**config.mk**
```make
export PLATFORM = asap7
export DESIGN_NAME = sync_fifo_prm
export DESIGN_NICKNAME = d
export VERILOG_FILES = /design/src/rtl/sync_fifo_prm_pkg.sv /design/src/rtl/fifo_dpram.sv /design/src/rtl/sync_fifo_prm.sv
export SDC_FILE = /design/constraint.sdc
export NUM_CORES = 1
export LEC_CHECK = 0
export BUFFER_PORTS_ARGS = -buffer_cell BUFx4_ASAP7_75t_R
export CAP_MARGIN = 25
export CORE_ASPECT_RATIO = 1.2
export CORE_MARGIN = 2
export CORE_UTILIZATION = 60
export CORNER = BC
export CTS_CLUSTER_SIZE = 30
export DETAILED_ROUTE_END_ITERATION = 16
export PLACE_DENSITY_LB_ADDON = 0.2
export RECOVER_POWER = 25
export SYNTH_ARGS = -nofsm -noshare
export SYNTH_HDL_FRONTEND = slang
export SYNTH_SLANG_ARGS = --single-unit
```
**constraint.sdc**
```tcl
# times in ps, capacitances in fF
create_clock -name clk -period 420 [get_ports clk]
set_input_delay 21 -clock clk [delete_from_list [all_inputs] [get_ports clk]]
set_output_delay 21 -clock clk [all_outputs]
set_load 10 [all_outputs]
```
**src/rtl/sync_fifo_prm_pkg.sv**
```systemverilog
// rtl/sync_fifo_prm_pkg.sv - shared defaults and width helpers for sync_fifo_prm
package sync_fifo_prm_pkg;

  localparam int DEF_DATA_W = 8;
  localparam int DEF_DEPTH  = 16;

  function automatic int calc_aw(input int depth);
    return $clog2(depth);
  endfunction

  function automatic int calc_cw(input int depth);
    return $clog2(depth) + 1;
  endfunction

endpackage

```
**src/rtl/fifo_dpram.sv**
```systemverilog
// rtl/fifo_dpram.sv - DEPTH x DATA_W storage, one synchronous write port, one async read port
module fifo_dpram #(
  parameter int DATA_W = 8,
  parameter int DEPTH  = 16,
  parameter int AW     = 4
) (
  input  logic              clk,
  input  logic              we,
  input  logic [AW-1:0]     waddr,
  input  logic [DATA_W-1:0] wdata,
  input  logic [AW-1:0]     raddr,
  output logic [DATA_W-1:0] rdata
);

  logic [DATA_W-1:0] mem [DEPTH];

  always_ff @(posedge clk) begin
    if (we) begin
      mem[waddr] <= wdata;
    end
  end

  assign rdata = mem[raddr];

endmodule

```
**src/rtl/sync_fifo_prm.sv**
```systemverilog
// rtl/sync_fifo_prm.sv - synchronous FIFO with threshold flags, sticky errors and optional FWFT read
module sync_fifo_prm
  import sync_fifo_prm_pkg::*;
#(
  parameter  int DATA_W = DEF_DATA_W,
  parameter  int DEPTH  = DEF_DEPTH,
  parameter  int FWFT   = 0,
  localparam int AW     = calc_aw(DEPTH),
  localparam int CW     = calc_cw(DEPTH)
) (
  input  logic              clk,
  input  logic              reset,
  input  logic              wr_en,
  input  logic              rd_en,
  input  logic [DATA_W-1:0] data_in,
  input  logic [CW-1:0]     ae_level,
  input  logic [CW-1:0]     af_level,
  input  logic              err_clr,
  output logic [DATA_W-1:0] data_out,
  output logic              rd_valid,
  output logic              empty,
  output logic              a_empty,
  output logic              h_empty,
  output logic              h_full,
  output logic              a_full,
  output logic              full,
  output logic              overflow,
  output logic              underflow,
  output logic [CW-1:0]     count
);

  localparam logic [CW-1:0] FULL_CNT = CW'(DEPTH);
  localparam logic [CW-1:0] HALF_CNT = CW'(DEPTH / 2);
  localparam logic          IS_FWFT  = (FWFT != 0);

  logic [AW-1:0]     wr_ptr;
  logic [AW-1:0]     rd_ptr;
  logic [DATA_W-1:0] mem_rdata;
  logic              wr_acc;
  logic              rd_acc;
  logic              ovf_set;
  logic              unf_set;

  assign empty   = (count == '0);
  assign full    = (count == FULL_CNT);
  assign a_empty = (count <= ae_level);
  assign a_full  = (count >= af_level);
  assign h_empty = (count < HALF_CNT);
  assign h_full  = (count >= HALF_CNT);

  assign wr_acc  = wr_en & ~full;
  assign rd_acc  = rd_en & ~empty;
  assign ovf_set = wr_en & full;
  // In FWFT mode a read against an empty FIFO being filled on the same edge is not an error
  assign unf_set = rd_en & empty & ~(IS_FWFT & wr_en);

  always_ff @(posedge clk) begin
    if (!reset) begin
      wr_ptr    <= '0;
      rd_ptr    <= '0;
      count     <= '0;
      overflow  <= 1'b0;
      underflow <= 1'b0;
    end else begin
      if (wr_acc) wr_ptr <= wr_ptr + AW'(1);
      if (rd_acc) rd_ptr <= rd_ptr + AW'(1);
      case ({wr_acc, rd_acc})
        2'b10:   count <= count + CW'(1);
        2'b01:   count <= count - CW'(1);
        default: count <= count;
      endcase
      overflow  <= ovf_set | (overflow & ~err_clr);
      underflow <= unf_set | (underflow & ~err_clr);
    end
  end

  fifo_dpram #(
    .DATA_W (DATA_W),
    .DEPTH  (DEPTH),
    .AW     (AW)
  ) u_mem (
    .clk   (clk),
    .we    (wr_acc),
    .waddr (wr_ptr),
    .wdata (data_in),
    .raddr (rd_ptr),
    .rdata (mem_rdata)
  );

  generate
    if (FWFT == 0) begin : g_reg_read
      logic [DATA_W-1:0] dout_q;
      logic              valid_q;

      always_ff @(posedge clk) begin
        if (!reset) begin
          dout_q  <= '0;
          valid_q <= 1'b0;
        end else begin
          valid_q <= rd_acc;
          if (rd_acc) dout_q <= mem_rdata;
        end
      end

      assign data_out = dout_q;
      assign rd_valid = valid_q;
    end else begin : g_fwft
      assign data_out = mem_rdata;
      assign rd_valid = ~empty;
    end
  endgenerate

endmodule

```
**asap7_excerpts/config.mk**
```make
# Excerpt of asap7/config.mk
# The design's config.mk overrides what is set with ?=.
export DONT_USE_CELLS          = *x1p*_ASAP7* *xp*_ASAP7*
export DONT_USE_CELLS          += SDF* ICG*
export IO_PLACER_H             ?= M4
export IO_PLACER_V             ?= M5
export PLACE_DENSITY ?= 0.60
export MIN_ROUTING_LAYER       ?= M2
export MIN_CLK_ROUTING_LAYER   ?= M4
export MAX_ROUTING_LAYER       ?= M7
```
**asap7_excerpts/tech.lef**
```lef
# Excerpt of asap7/lef/asap7_tech_1x_201209.lef
LAYER M2
  TYPE ROUTING ;
  DIRECTION HORIZONTAL ;
  WIDTH 0.018 ;
  PITCH 0.045 0.036 ;
END M2
LAYER M3
  TYPE ROUTING ;
  DIRECTION VERTICAL ;
  PITCH 0.036 ;
  WIDTH 0.018 ;
END M3
LAYER M4
  TYPE ROUTING ;
  DIRECTION HORIZONTAL ;
  PITCH 0.048 ;
  WIDTH 0.024 ;
END M4
LAYER M5
  TYPE ROUTING ;
  DIRECTION VERTICAL ;
  PITCH 0.048 ;
  WIDTH 0.024 ;
END M5
LAYER M6
  TYPE ROUTING ;
  DIRECTION HORIZONTAL ;
  PITCH 0.064 ;
  WIDTH 0.032 ;
END M6
LAYER M7
  TYPE ROUTING ;
  DIRECTION VERTICAL ;
  PITCH 0.064 ;
  WIDTH 0.032 ;
  TYPE ROUTING ;
  DIRECTION VERTICAL ;
END M7
# Excerpt of asap7/lef/asap7sc7p5t_28_R_1x_220121a.lef
SITE asap7sc7p5t
  CLASS CORE ;
  SIZE 0.054 BY 0.270 ;
END asap7sc7p5t
```
**asap7_excerpts/setRC.tcl**
```tcl
# Excerpt of asap7/setRC.tcl
# Resistance in kohm and capacitance in fF, per um of wire. Final timing uses extracted values instead.
set_layer_rc -layer M2 -resistance 4.62311E-02 -capacitance 1.84542E-01
set_layer_rc -layer M3 -resistance 3.63251E-02 -capacitance 1.53955E-01
set_layer_rc -layer M4 -resistance 2.03083E-02 -capacitance 1.89434E-01
set_layer_rc -layer M5 -resistance 1.93005E-02 -capacitance 1.71593E-01
set_layer_rc -layer M6 -resistance 1.18619E-02 -capacitance 1.76146E-01
set_layer_rc -layer M7 -resistance 1.25311E-02 -capacitance 1.47030E-01
set_wire_rc -signal -resistance 3.23151E-02 -capacitance 1.73323E-01
set_wire_rc -clock -resistance 5.13971E-02 -capacitance 1.44549E-01
```
**asap7_excerpts/cells.lib**
```liberty
/* Excerpt of the cell library that the flow read, with its values unchanged. It holds, for a
   selection of cell families, the type with the most instances after synthesis of run 1. Some cells
   of the worst setup path after synthesis of run 1 are included. Some of that path's arcs have
   their delay table, with only the index points near the path's slews and loads. Where several
   tables fit an arc's edges, the slowest sets its delay; tables that set no delay on this path are
   left out. The other tables are samples, cut to their first index points. All files have the units
   and conditions of the first. Other cells, attributes and tables are omitted. */
/* asap7/lib/NLDM/asap7sc7p5t_AO_RVT_FF_nldm_211120.lib.gz */
library (asap7sc7p5t_AO_RVT_FF_nldm_211120) {
  delay_model : table_lookup;
  capacitive_load_unit (1,ff);
  leakage_power_unit : "1pW";
  time_unit : "1ps";
  voltage_unit : "1V";
  nom_temperature : 0;
  nom_voltage : 0.77;
  operating_conditions (PVT_0P77V_0C) {
    process : 1;
    temperature : 0;
    voltage : 0.77;
  }
  lu_table_template (delay_template_7x7_x1) {
    variable_1 : input_net_transition;
    variable_2 : total_output_net_capacitance;
  }
  power_lut_template (power_template_7x7_x1) {
    variable_1 : input_transition_time;
    variable_2 : total_output_net_capacitance;
  }
  cell (AO21x1_ASAP7_75t_R) {
    area : 0.08748;
    leakage_power () {
      value : 82.0151;
    }
    pin (Y) {
      direction : output;
      function : "(A1 * A2) + (B)";
      internal_power () {
        related_pin : "B";
        when : "(!A1 * !A2)";
        rise_power (power_template_7x7_x1) {
          index_1 ("5, 10, 20");
          index_2 ("0.72, 1.44, 2.88");
          values ( \
            "0.124563, 0.130423, 0.135505", \
            "0.118582, 0.123404, 0.128664", \
            "0.11508, 0.119451, 0.125006" \
          );
        }
      }
    }
    pin (A1) {
      direction : input;
      capacitance : 0.620008;
    }
    pin (A2) {
      direction : input;
      capacitance : 0.634173;
    }
    pin (B) {
      direction : input;
      capacitance : 0.634463;
    }
  }
  cell (AOI21x1_ASAP7_75t_R) {
    area : 0.11664;
    pin (Y) {
      direction : output;
      function : "(!A1 * !B) + (!A2 * !B)";
      timing () {
        related_pin : "A2";
        timing_sense : negative_unate;
        timing_type : combinational;
        cell_fall (delay_template_7x7_x1) {
          index_1 ("10, 20, 40");
          index_2 ("2.88, 5.76, 11.52");
          values ( \
            "11.4528, 17.2284, 28.7081", \
            "13.3079, 19.2672, 30.7599", \
            "16.0728, 22.8223, 34.6304" \
          );
        }
      }
    }
    pin (A1) {
      direction : input;
      capacitance : 1.23979;
    }
    pin (A2) {
      direction : input;
      capacitance : 1.08977;
    }
    pin (B) {
      direction : input;
      capacitance : 1.24162;
    }
  }
}
/* asap7/lib/NLDM/asap7sc7p5t_INVBUF_RVT_FF_nldm_220122.lib.gz */
library (asap7sc7p5t_INVBUF_RVT_FF_nldm_211120) {
  lu_table_template (delay_template_7x7_x1) {
    variable_1 : input_net_transition;
    variable_2 : total_output_net_capacitance;
  }
  cell (BUFx2_ASAP7_75t_R) {
    area : 0.0729;
    pin (Y) {
      direction : output;
      function : "A";
      timing () {
        related_pin : "A";
        timing_sense : positive_unate;
        timing_type : combinational;
        cell_fall (delay_template_7x7_x1) {
          index_1 ("20, 40");
          index_2 ("2.88, 5.76");
          values ( \
            "20.3794, 24.1683", \
            "25.2633, 29.1814" \
          );
        }
      }
    }
    pin (A) {
      direction : input;
      capacitance : 0.577042;
    }
  }
  cell (INVx1_ASAP7_75t_R) {
    area : 0.04374;
    leakage_power () {
      value : 32.6162;
    }
    pin (Y) {
      direction : output;
      function : "!A";
      timing () {
        related_pin : "A";
        timing_sense : negative_unate;
        timing_type : combinational;
        cell_fall (delay_template_7x7_x1) {
          index_1 ("10, 20, 40, 80");
          index_2 ("0.72, 1.44, 2.88");
          values ( \
            "5.91043, 7.93671, 11.3697", \
            "7.4414, 10.1602, 14.3589", \
            "9.35102, 13.0167, 18.6943", \
            "11.6061, 16.525, 24.021" \
          );
        }
      }
    }
    pin (A) {
      direction : input;
      capacitance : 0.683716;
    }
  }
}
/* asap7/lib/NLDM/asap7sc7p5t_SIMPLE_RVT_FF_nldm_211120.lib.gz */
library (asap7sc7p5t_SIMPLE_RVT_FF_nldm_250407) {
  lu_table_template (delay_template_7x7) {
    variable_1 : input_net_transition;
    variable_2 : total_output_net_capacitance;
  }
  cell (AND4x1_ASAP7_75t_R) {
    area : 0.10206;
    pin (Y) {
      direction : output;
      function : "(A * B * C * D)";
      timing () {
        related_pin : "C";
        timing_sense : positive_unate;
        timing_type : combinational;
        cell_rise (delay_template_7x7) {
          index_1 ("20, 40");
          index_2 ("0.72, 1.44, 2.88");
          values ( \
            "23.4164, 26.2972, 31.1271", \
            "25.615, 28.5882, 33.5261" \
          );
        }
      }
    }
    pin (A) {
      direction : input;
      capacitance : 0.65759;
    }
    pin (B) {
      direction : input;
      capacitance : 0.613859;
    }
    pin (C) {
      direction : input;
      capacitance : 0.612111;
    }
    pin (D) {
      direction : input;
      capacitance : 0.630056;
    }
  }
  cell (FAx1_ASAP7_75t_R) {
    area : 0.20412;
    pin (CON) {
      direction : output;
      function : "(!A * !B) + (!A * !CI) + (!B * !CI)";
      timing () {
        related_pin : "CI";
        timing_sense : negative_unate;
        timing_type : combinational;
        when : "(!A * B)";
        cell_rise (delay_template_7x7) {
          index_1 ("5, 10, 20");
          index_2 ("0.72, 1.44, 2.88");
          values ( \
            "13.4748, 17.357, 24.9282", \
            "14.9002, 18.8075, 26.4331", \
            "17.9819, 21.8717, 29.5052" \
          );
        }
      }
    }
    pin (SN) {
      direction : output;
      function : "(A * B * !CI) + (A * !B * CI) + (!A * B * CI) + (!A * !B * !CI)";
    }
    pin (A) {
      direction : input;
      capacitance : 2.04328;
    }
    pin (B) {
      direction : input;
      capacitance : 2.24198;
    }
    pin (CI) {
      direction : input;
      capacitance : 1.65129;
    }
  }
  cell (NAND2x1_ASAP7_75t_R) {
    area : 0.08748;
    cell_leakage_power : 73.0228;
    leakage_power () {
      value : 73.0228;
    }
    pin (Y) {
      direction : output;
      function : "(!A) + (!B)";
    }
    pin (A) {
      direction : input;
      capacitance : 1.07898;
    }
    pin (B) {
      direction : input;
      capacitance : 1.08055;
    }
  }
  cell (NOR2x1_ASAP7_75t_R) {
    area : 0.08748;
    cell_leakage_power : 45.8729;
    leakage_power () {
      value : 45.8729;
    }
    pin (Y) {
      direction : output;
      function : "(!A * !B)";
    }
    pin (A) {
      direction : input;
      capacitance : 1.08944;
    }
    pin (B) {
      direction : input;
      capacitance : 1.10419;
    }
  }
  cell (OR3x4_ASAP7_75t_R) {
    area : 0.13122;
    pin (Y) {
      direction : output;
      function : "(A) + (B) + (C)";
      timing () {
        related_pin : "A";
        timing_sense : positive_unate;
        timing_type : combinational;
        cell_fall (delay_template_7x7) {
          index_1 ("10, 20, 40");
          index_2 ("2.88, 5.76");
          values ( \
            "33.7907, 37.1759", \
            "36.5807, 39.9596", \
            "42.5847, 45.9486" \
          );
        }
      }
    }
    pin (A) {
      direction : input;
      capacitance : 0.654447;
    }
    pin (B) {
      direction : input;
      capacitance : 0.61331;
    }
    pin (C) {
      direction : input;
      capacitance : 0.642274;
    }
  }
}
/* asap7/lib/NLDM/asap7sc7p5t_SEQ_RVT_FF_nldm_220123.lib */
library (asap7sc7p5t_SEQ_RVT_FF_nldm_220123) {
  power_lut_template (passive_power_template_7x1) {
    variable_1 : input_transition_time;
  }
  cell (DFFHQNx1_ASAP7_75t_R) {
    area : 0.2916;
    leakage_power () {
      value : 150.698;
    }
    pin (QN) {
      direction : output;
      function : "IQN";
    }
    pin (CLK) {
      direction : input;
      capacitance : 0.52201;
      internal_power () {
        when : "(!D * !QN)";
        fall_power (passive_power_template_7x1) {
          index_1 ("5, 10");
          values ( \
            "0.729938, 0.724046" \
          );
        }
      }
    }
    pin (D) {
      direction : input;
      capacitance : 0.62135;
    }
    ff (IQN,IQNN) {
      clocked_on : "CLK";
      next_state : "!D";
    }
  }
}
```
======== Cells and area after synthesis of run 1, for the excerpt's cell types ========
cells by type
  library cell      number  area (µm²)
  DFFHQNx1          152     44.323
  AO21x1            139     12.160
  NOR2x1            114     9.973
  INVx1             64      2.799
  NAND2x1           53      4.636
  BUFx2             37      2.697
  AOI21x1           3       0.350
  AND4x1            3       0.306
  FAx1              2       0.408
  OR3x4             1       0.131
  other types (21)  234     27.352
  all cells         802     105.136

======== Worst setup path after synthesis of run 1, arc by arc ========
OpenSTA, ideal clock, no wires.
start of the path
  path kind ............................... register to register
  clock arrival at the launching flip-flop .. 0.0 ps
arc by arc
  library cell  arc        edges         input transition (ps)  load (fF)  arc delay (ps)
  DFFHQNx1      CLK to QN  rise to rise  0.0                    4.26       45.4
  AND4x1        C to Y     rise to rise  33.6                   1.33       27.4
  BUFx6f        A to Y     rise to rise  14.5                   6.61       16.0
  AOI21x1       A2 to Y    rise to fall  10.1                   4.89       15.5
  BUFx2         A to Y     fall to fall  27.7                   5.69       26.0
  AND2x2        A to Y     fall to fall  17.6                   3.89       22.6
  FAx1          CI to CON  fall to rise  13.2                   1.19       18.4
  INVx1         A to Y     rise to fall  40.7                   2.17       16.0
  FAx1          CI to CON  fall to rise  19.8                   1.34       21.2
  INVx1         A to Y     rise to fall  39.7                   0.65       9.0
  OR3x4         A to Y     fall to fall  11.5                   1.65       32.7
  NAND2x1       A to Y     fall to rise  12.3                   0.62       9.8
  AO21x1        A1 to Y    rise to rise  10.3                   0.62       12.9
end of the path
  arrival time ............................ 273.1 ps
  data required time ...................... 404.9 ps
  setup slack ............................. 131.8 ps

==> impl_results.md, run 1 <==
* Status: complete, no violations
* Peak-usage layer in the global routing report: M2
* Fraction of M3 tracks used by global routing at 0.172
* Final GP Congestion at 0.588
* Required time of the worst setup path at 478 ps
* GRT Total Usage at 0.0821
* Most common cell after layout, fill and taps aside: DFFHQNx1_ASAP7_75t_R
* Synthesized cell area at 105 um2
* Port Buffer Count at 44
* Accumulated negative setup slack at 0 ps
* Antenna cell count at 0
* First-pass GRT wire length at 3190 um
* Period utilization at 0.735
* Average footprint of a synthesized cell at 0.131 um2
* Type of element launching the critical path: flop
* CTS root buffer: BUFx4_ASAP7_75t_R
* Num CTS Buffers at 17
* Post-CTS setup repair buffer count at 0
* Routed Antenna Nets at 0
* Clock slew at reported path FFs at 13 ps
* GR M2 Demand/Resource at 0.181
* Drt wl/cell at 2.11 um
* Htree depth at 4
* Core utilization of the finished layout at 0.669
* Via count of the first global-routing pass at 6311
* Fillers at 883
* Maximum frequency from static timing analysis at 3.24 GHz
* Core area at 172 um2
* Clk sink count at 152
* Maximum fanout count along the critical path at 16
* Max-capacitance violation count at 0
* Number of endpoints with negative hold slack in the final report at 0
* Total count of max-transition violations in the final report at 0
* Fraction of layout instances using a drive strength above 1 at 0.298
* Largest vdd supply drop at 6.54 mV
* Relative slew slack at 0.312
* Distinct cells, synth at 31
* Vias per cell at 7.28
* Path type of the worst min-delay path: input pin to flop
* Sequential area share after synthesis at 0.422
* Number of placement rows at 53
* Synthesized Nets at 827
* Endpoint class of the critical path: flop
* Design Power at 2.25 mW
* Most frequent cells in the layout: DFFHQNx1_ASAP7_75t_R (151), AO21x1_ASAP7_75t_R (139), NOR2x1_ASAP7_75t_R (114)
* Clock skew at 3.83 ps
* Detailed Route WL at 1990 um
* Horiz. Die Dim at 16.1 um
* Endpoints failing setup at 0
* Total vias in the final route at 6869
* First-iteration detailed-routing DRC count at 224
* Power per cell area at 19600 nW/um2
* Clock tree from TritonCTS: done
* Finished layout cell area at 115 um2
* Standby leakage power at 73.6 nW
* Maximum number of pins on one net before global-route repair at 99
* Initial core utilization at 0.613
* Slew at the pin with the worst max-slew slack at 220 ps
* Crit path arrival time at 366 ps
* Height of the die at 18.5 um
* M4 track demand over resource in global routing at 0.0240
* Total number of yosys warnings at 1
* Post-synthesis instance total at 802
* Crit Path Category: flop to flop
* Global route overflow at 0
* Final Net Count at 850
* Placed standard-cell area at 107 um2
* Final critical-path required period at 309 ps
* Yosys reg bits at 152
* Buffer levels on the longest clock path at 2
* Worst hold margin at 3.24 ps
* HPWL after detailed placement at 1330 um
* First-pass DRT Iterations at 4
* Number of remaining DRC errors at 0
* Top-level I/O count at 45
* Area of the die at 298 um2
* Clock network latency to the later pin of the worst-skew pair at 62 ps
* Setup repair after global routing missed its margin: false
* Area Growth Syn to Fin at 9.24%
## path summary, 6_finish.rpt
kind                    from          endpoint  slack, ps  cells after the start
max                 count[1]          count[3]        111                     10
min               data_in[1]  u_mem.mem[12][1]          3                      3
max reg2reg         count[1]          count[3]        111                     10
min reg2reg  u_mem.mem[5][6]   u_mem.mem[5][6]         45                      2
## layout make-up
class	count	area (um2)	share of cell area
clock buffer	25	5.61	0.0489
clock inverter	7	0.744	0.00647
inverter	65	2.84	0.0248
multi-input combinational	521	52.5	0.457
sequential	152	44.3	0.386
tap	106	3.09	0.0269
timing repair buffer	68	5.76	0.0501
## power breakdown
| part | total (mW) | switching, mW | internal [mW] |
|---|---|---|---|
| Sequential | 0.840 | 0.0891 | 0.750 |
| Clock | 0.625 | 0.233 | 0.392 |
| Combinational | 0.784 | 0.430 | 0.354 |
| Total | 2.25 | 0.752 | 1.50 |
## cells by family (layout without fill, tap and decap cells)
| kind of cell | Yosys count | in the layout | synth area share |
|---|---|---|---|
| and+or+nand+nor | 267 | 267 | 0.239 |
| adders and majority gates | 9 | 9 | 0.0126 |
| DFF | 152 | 152 | 0.422 |
| AOI/OAI and AO/OA | 240 | 240 | 0.240 |
| buffers and inverters | 129 | 165 | 0.0793 |
| xor gates and xnor gates | 5 | 5 | 0.00763 |
## flip-flops by register name, indices dropped and copies added (netlist names)
name / cells
u_mem.mem: 128
data_out: 8
count: 5
rd_ptr: 4
wr_ptr: 4
overflow: 1
rd_valid: 1
underflow: 1
## cell usage after synthesis
library cell | number | area (um2)
OR3x4_ASAP7_75t_R | 1 | 0.131
OR3x1_ASAP7_75t_R | 18 | 1.57
AND2x2_ASAP7_75t_R | 50 | 4.37
OR4x1_ASAP7_75t_R | 1 | 0.102
BUFx2_ASAP7_75t_R | 37 | 2.70
AO21x2_ASAP7_75t_R | 10 | 1.02
MAJx2_ASAP7_75t_R | 7 | 0.919
AND3x1_ASAP7_75t_R | 6 | 0.525
AO221x1_ASAP7_75t_R | 8 | 1.17
BUFx6f_ASAP7_75t_R | 7 | 1.02
DFFHQNx1_ASAP7_75t_R | 152 | 44.3
OA211x2_ASAP7_75t_R | 43 | 5.02
AOI21x1_ASAP7_75t_R | 3 | 0.350
AOI211x1_ASAP7_75t_R | 1 | 0.175
AND4x2_ASAP7_75t_R | 3 | 0.350
XNOR2x2_ASAP7_75t_R | 5 | 0.802
NOR2x1_ASAP7_75t_R | 114 | 9.97
BUFx3_ASAP7_75t_R | 20 | 1.75
NAND2x1_ASAP7_75t_R | 53 | 4.64
AO21x1_ASAP7_75t_R | 139 | 12.2
OR2x2_ASAP7_75t_R | 6 | 0.525
OA21x2_ASAP7_75t_R | 18 | 1.84
AND5x2_ASAP7_75t_R | 7 | 2.04
AO32x1_ASAP7_75t_R | 2 | 0.233
OR5x1_ASAP7_75t_R | 4 | 0.467
INVx1_ASAP7_75t_R | 64 | 2.80
INVx3_ASAP7_75t_R | 1 | 0.0729
AND4x1_ASAP7_75t_R | 3 | 0.306
FAx1_ASAP7_75t_R | 2 | 0.408
AOI221x1_ASAP7_75t_R | 16 | 3.27
AND5x1_ASAP7_75t_R | 1 | 0.117
## critical path, cell delays in order (launching register included)
cell and delay (ps):
DFFHQNx1_ASAP7_75t_R 49, AND4x1_ASAP7_75t_R 47, AOI21x1_ASAP7_75t_R 38, AND2x2_ASAP7_75t_R 35, FAx1_ASAP7_75t_R 21, INVx1_ASAP7_75t_R 16, FAx1_ASAP7_75t_R 22, INVx1_ASAP7_75t_R 9
OR3x4_ASAP7_75t_R 33, AND4x1_ASAP7_75t_R 14, AO21x1_ASAP7_75t_R 15
## metal layers
layer  routed length (um)  vias to the layer above
M7                      0                        -
M6                      0                        0
M5                     42                        0
M4                    160                       47
M3                   1020                      321
M2                    770                     3753
M1                      -                     2748
## through the flow
step                cells  setup slack [ps]
floorplan             802               132
global placement      889               116
detailed placement    889               110
CTS                   940               113
global route          944               104
finish                944               111
## what timing repair did
item / 4_1_cts / 5_1_grt
hold endpoints to repair: 138 / 11
resized for setup: 0 / 0
hold buffers: 19 / 4
(Power assumes the default switching activity.)
==> run 2, diff against run 1 <==
Settings changed: CORE_UTILIZATION 60 to 55.
Clock period 420 ps to 280 ps, I/O delays scaled along.
==> impl_results.md, run 2 (synthesis results as in run 1) <==
* Status: complete, no violations
* Largest vdd supply drop at 6.62 mV
* Critical R2R Launch: count[1]
* Path type of the worst min-delay path: input pin to flop
* Initial core utilization at 0.565
* Largest reg by FF count: u_mem.mem
* Number of placement rows at 55
* HPWL after detailed placement at 1400 um
* Cell family with the largest share of critical-path delay: simple AND/OR/NAND/NOR gates
* Core area at 186 um2
* Timing endpoint of the critical path: count[3]
* CP Buf/Inv Count at 2
* Required time of the worst setup path at 341 ps
* CP cell instances: AND4x1 -> AO21x1 -> AND2x4 -> FAx1 -> INVx1 -> FAx1 -> INVx1 -> OR3x4 -> AND4x1 -> AO21x1
* Maximum fanout count along the critical path at 5
* Final Net Count at 872
* Htree depth at 4
* Clock skew at 5.01 ps
* Standby leakage power at 75.1 nW
* Most common cell after layout, fill and taps aside: DFFHQNx1_ASAP7_75t_R
* First-pass DRT Iterations at 4
* Maximum frequency from static timing analysis at 3.96 GHz
* First-iteration detailed-routing DRC count at 239
* Endpoint class of the critical path: flop
* Drt wl/cell at 2.19 um
* Clock tree from TritonCTS: done
* Core utilization of the finished layout at 0.626
* Startpoint of the worst setup timing path: count[1]
* Biggest cell delay along the critical path at 47 ps
* Clk sink count at 152
* Max-capacitance violation count at 0
* Area Growth Syn to Fin at 10.7%
* Type of element launching the critical path: flop
* Design Power at 3.36 mW
* Clock slew at reported path FFs at 12 ps
* Worst reg2reg path depth at 10
* Post-CTS setup repair buffer count at 0
* Top-level I/O count at 45
* Crit Path Category: flop to flop
* Global route overflow at 0
* Detailed Route WL at 2120 um
* Power per cell area at 28800 nW/um2
* Relative slew slack at 0.643
* Endpoints failing setup at 0
* Period utilization at 0.902
* Slew at the pin with the worst max-slew slack at 114 ps
* Buffer levels on the longest clock path at 2
* Vias per cell at 7.35
* Port Buffer Count at 44
* Total vias in the final route at 7134
* Levels on crit path at 10
* Accumulated negative setup slack at 0 ps
* Total count of max-transition violations in the final report at 0
* Most frequent cells in the layout: DFFHQNx1_ASAP7_75t_R (151), AO21x1_ASAP7_75t_R (139), NOR2x1_ASAP7_75t_R (114)
* Fraction of layout instances using a drive strength above 1 at 0.319
* Routed Antenna Nets at 0
* Crit path arrival time at 313 ps
* Num CTS Buffers at 17
* Height of the die at 19.1 um
* Area of the die at 318 um2
* Setup repair after global routing missed its margin: false
* Antenna cell count at 0
* Clock network latency to the later pin of the worst-skew pair at 64 ps
* Critical Path Slowest Stage Cell: DFFHQNx1_ASAP7_75t_R
* Capture point of the worst reg-to-reg path: count[3]
* Number of flip-flops in the largest register at 128
* Number of endpoints with negative hold slack in the final report at 0
* Horiz. Die Dim at 16.6 um
* Final GP Congestion at 0.561
* Maximum number of pins on one net before global-route repair at 35
* Worst hold margin at 2.75 ps
* CTS root buffer: BUFx4_ASAP7_75t_R
* Final critical-path required period at 253 ps
* First-pass GRT wire length at 3360 um
* Number of remaining DRC errors at 0
* Via count of the first global-routing pass at 6453
* Worst R2R Setup Slack at 27 ps
* GRT Total Usage at 0.0814
## run 2: cell types whose count changed in the layout (fill, tap and decap cells not counted), moves of 2 or more
cell / delta
BUFx3_ASAP7_75t_R: +9
BUFx2_ASAP7_75t_R: +12
INVx3_ASAP7_75t_R: +5
BUFx6f_ASAP7_75t_R: +2
INVx6_ASAP7_75t_R: -4
## run 2: worst min-delay path by stage
stage	depth (start not counted)	start	slack, ps	end
4_1_cts	4	data_in[5]	1	u_mem.mem[0][5]
5_1_grt	4	data_in[5]	0.8	u_mem.mem[0][5]
2_1_floorplan	1	data_in[3]	18	u_mem.mem[11][3]
3_3_place_gp	2	u_mem.mem[5][1]	45	u_mem.mem[5][1]
6_report	4	data_in[5]	3	u_mem.mem[1][5]
3_5_place_dp	2	u_mem.mem[5][4]	45	u_mem.mem[5][4]
## run 2: stage by stage
step	cell area, um2	std cells	setup slack (ps)
after global routing	116	970	20.2
after global placement	109	907	32.3
after detailed placement	109	907	25.4
after CTS	117	969	28.3
after floorplan	105	802	-3.54
final	116	970	27.4
## run 2: routing by layer
metal | share of wire | routed length [um] | GRT usage | vias to the layer above
M3 | 0.49 | 1040 | 0.167 | 394
M7 | 0 | 0 | 0 | -
M6 | 0 | 0 | 0 | 0
M5 | 0.023 | 48 | 0.0184 | 0
M1 | - | - | - | 2792
M2 | 0.40 | 855 | 0.186 | 3904
M4 | 0.083 | 176 | 0.0224 | 44
## run 2: tightest hold or removal path: cells and delay by family
family | cells | cell delay [ps]
buffers and inverters | 3 | 42
AOI/OAI and AO/OA | 1 | 19
## run 2: cell type report
cell class	count	area, um2
Clock buffer	25	5.25
Clock inverter	7	0.569
Multi-Input combinational cell	521	52.5
Inverter	65	2.87
Tap cell	110	3.21
Sequential cell	152	44.3
Fill cell	967	69.6
Timing Repair Buffer	90	7.64
## run 2: repair_timing
action                                 4_1_cts  5_1_grt
gates resized for setup                      0        0
endpoints found under the hold margin      150        1
setup endpoints to repair                    0        0
hold buffers                                30        1
## run 2: report_power, final
| part | switching, mW | total (mW) | internal (mW) |
|---|---|---|---|
| combinational | 0.674 | 1.23 | 0.557 |
| sequential | 0.127 | 1.25 | 1.13 |
| clock | 0.333 | 0.872 | 0.539 |
==> run 3, diff against run 2 <==
Settings changed: CORE_UTILIZATION 55 to 33.
==> impl_results.md, run 3 (synthesis results as in run 1) <==
* Status: complete, no violations
* Startpoint of the worst setup timing path: count[0]
* Area of the die at 478 um2
* Endpoints failing setup at 0
* Htree depth at 4
* Worst reg2reg path depth at 10
* Slew at the pin with the worst max-slew slack at 106 ps
* Endpoint class of the critical path: flop
* Final Net Count at 879
* Num CTS Buffers at 17
* Area Growth Syn to Fin at 12.9%
* Clk sink count at 152
* Maximum fanout count along the critical path at 4
* Buffer levels on the longest clock path at 2
* Power per cell area at 28800 nW/um2
* Port Buffer Count at 44
* Capture point of the worst reg-to-reg path: count[3]
* Clock network latency to the later pin of the worst-skew pair at 63 ps
* Clock skew at 3.53 ps
* Via count of the first global-routing pass at 6329
* M4 routed WL at 131 um
* Register area at 44.3 um2
* Standby leakage power at 76.5 nW
* Max-capacitance violation count at 0
* Total count of max-transition violations in the final report at 0
* Height of the die at 23.6 um
* Fillers at 1525
* Final critical-path required period at 247 ps
* Period utilization at 0.881
* Most frequent cells in the layout: DFFHQNx1_ASAP7_75t_R (151), AO21x1_ASAP7_75t_R (139), NOR2x1_ASAP7_75t_R (114)
* Final GP Congestion at 0.522
* Crit path arrival time at 305 ps
* Placed instance count at 946
* Path type of the worst min-delay path: input pin to flop
* Design Power at 3.42 mW
* Core area at 311 um2
* Clock slew at reported path FFs at 12 ps
* Number of remaining DRC errors at 0
* Initial core utilization at 0.339
* Timing endpoint of the critical path: count[3]
* Top-level I/O count at 45
* Detailed Route WL at 2350 um
* HPWL after detailed placement at 1510 um
* M2 Wirelength at 1060 um
* CTS root buffer: BUFx4_ASAP7_75t_R
* First-iteration detailed-routing DRC count at 132
* Number of placement rows at 71
* Hold-fix buffer count after cts at 31
* Accumulated negative setup slack at 0 ps
* Type of element launching the critical path: flop
* Total vias in the final route at 6959
* Setup repair after global routing missed its margin: false
* Min-Delay Path Depth at 4
* Largest reg by FF count: u_mem.mem
* First-pass DRT Iterations at 4
* Number of endpoints with negative hold slack in the final report at 0
* Total area of multi-input combinational cells at 52.5 um2
* Fraction of layout instances using a drive strength above 1 at 0.324
* Post-layout instance count excluding filler cells at 1009
* Required time of the worst setup path at 339 ps
* Global route overflow at 0
* Post-CTS setup repair buffer count at 0
* Vias per cell at 6.90
* First-pass GRT wire length at 3570 um
* Number of flip-flops in the largest register at 128
* Horiz. Die Dim at 20.3 um
* Resize count post-CTS at 0
* Most common cell after layout, fill and taps aside: DFFHQNx1_ASAP7_75t_R
* Largest vdd supply drop at 9.39 mV
* Worst R2R Setup Slack at 33 ps
* Drt wl/cell at 2.33 um
* Antenna cell count at 0
* Maximum frequency from static timing analysis at 4.05 GHz
* Routed Antenna Nets at 0
* Crit Path Category: flop to flop
* Critical R2R Launch: count[0]
* GRT Total Usage at 0.0595
* M3 wire length at 1120 um
* Relative slew slack at 0.668
* Clock tree from TritonCTS: done
* Maximum number of pins on one net before global-route repair at 47
-- run 3: layout make-up --
cell class / instances / share of cell area
Clock inverter: 8 / 0.0101
Clock buffer: 24 / 0.0443
Inverter: 65 / 0.0242
Timing Repair Buffer: 97 / 0.0707
Multi-Input combinational cell: 521 / 0.442
Sequential cell: 152 / 0.373
Tap cell: 142 / 0.0349
-- run 3: worst min path at each step --
| stage | from | endpoint | slack, ps |
|---|---|---|---|
| after global routing | data_in[5] | u_mem.mem[4][5] | 0.2 |
| after CTS | data_in[4] | u_mem.mem[8][4] | 0.03 |
| final | data_in[4] | u_mem.mem[9][4] | 2 |
| after global placement | u_mem.mem[5][5] | u_mem.mem[5][5] | 45 |
| after floorplan | data_in[3] | u_mem.mem[11][3] | 18 |
| after detailed placement | u_mem.mem[5][5] | u_mem.mem[5][5] | 45 |
-- run 3: critical path, stage by stage (launching register included) --
cell,delay (ps)
DFFHQNx1_ASAP7_75t_R,43
AND4x1_ASAP7_75t_R,34
AOI21x1_ASAP7_75t_R,14
AND2x4_ASAP7_75t_R,20
FAx1_ASAP7_75t_R,18
INVx1_ASAP7_75t_R,17
FAx1_ASAP7_75t_R,25
INVx1_ASAP7_75t_R,9
OR3x4_ASAP7_75t_R,33
AND4x1_ASAP7_75t_R,14
AO21x1_ASAP7_75t_R,15
-- run 3: report_power, final --
part	switching [mW]	total (mW)	leakage, nW	internal, mW
Clock	0.360	0.909	5.68	0.549
Combinational	0.677	1.25	49.7	0.575
Sequential	0.131	1.26	21.1	1.13
-- run 3: routing by layer --
layer  GRT usage  part of all wire  up-vias
M5        0.0129             0.018        0
M3         0.118              0.47      223
M2         0.142              0.45     3893
M7             0                 0        -
M6             0                 0        0
M4        0.0157             0.056       37
M1             -                 -     2806
-- run 3: per-stage QoR --
| stage | setup WS, ps | cell area (um2) | hold slack, ps | util |
|---|---|---|---|---|
| floorplan | -3.54 | 105 | 17.6 | - |
| global placement | 35.2 | 111 | 45.0 | 0.356 |
| detailed placement | 32.3 | 111 | 44.9 | 0.356 |
| CTS | 32.0 | 119 | 0.0326 | 0.384 |
| global route | 22.7 | 119 | 0.175 | 0.382 |
| finish | 33.2 | 119 | 1.90 | 0.382 |
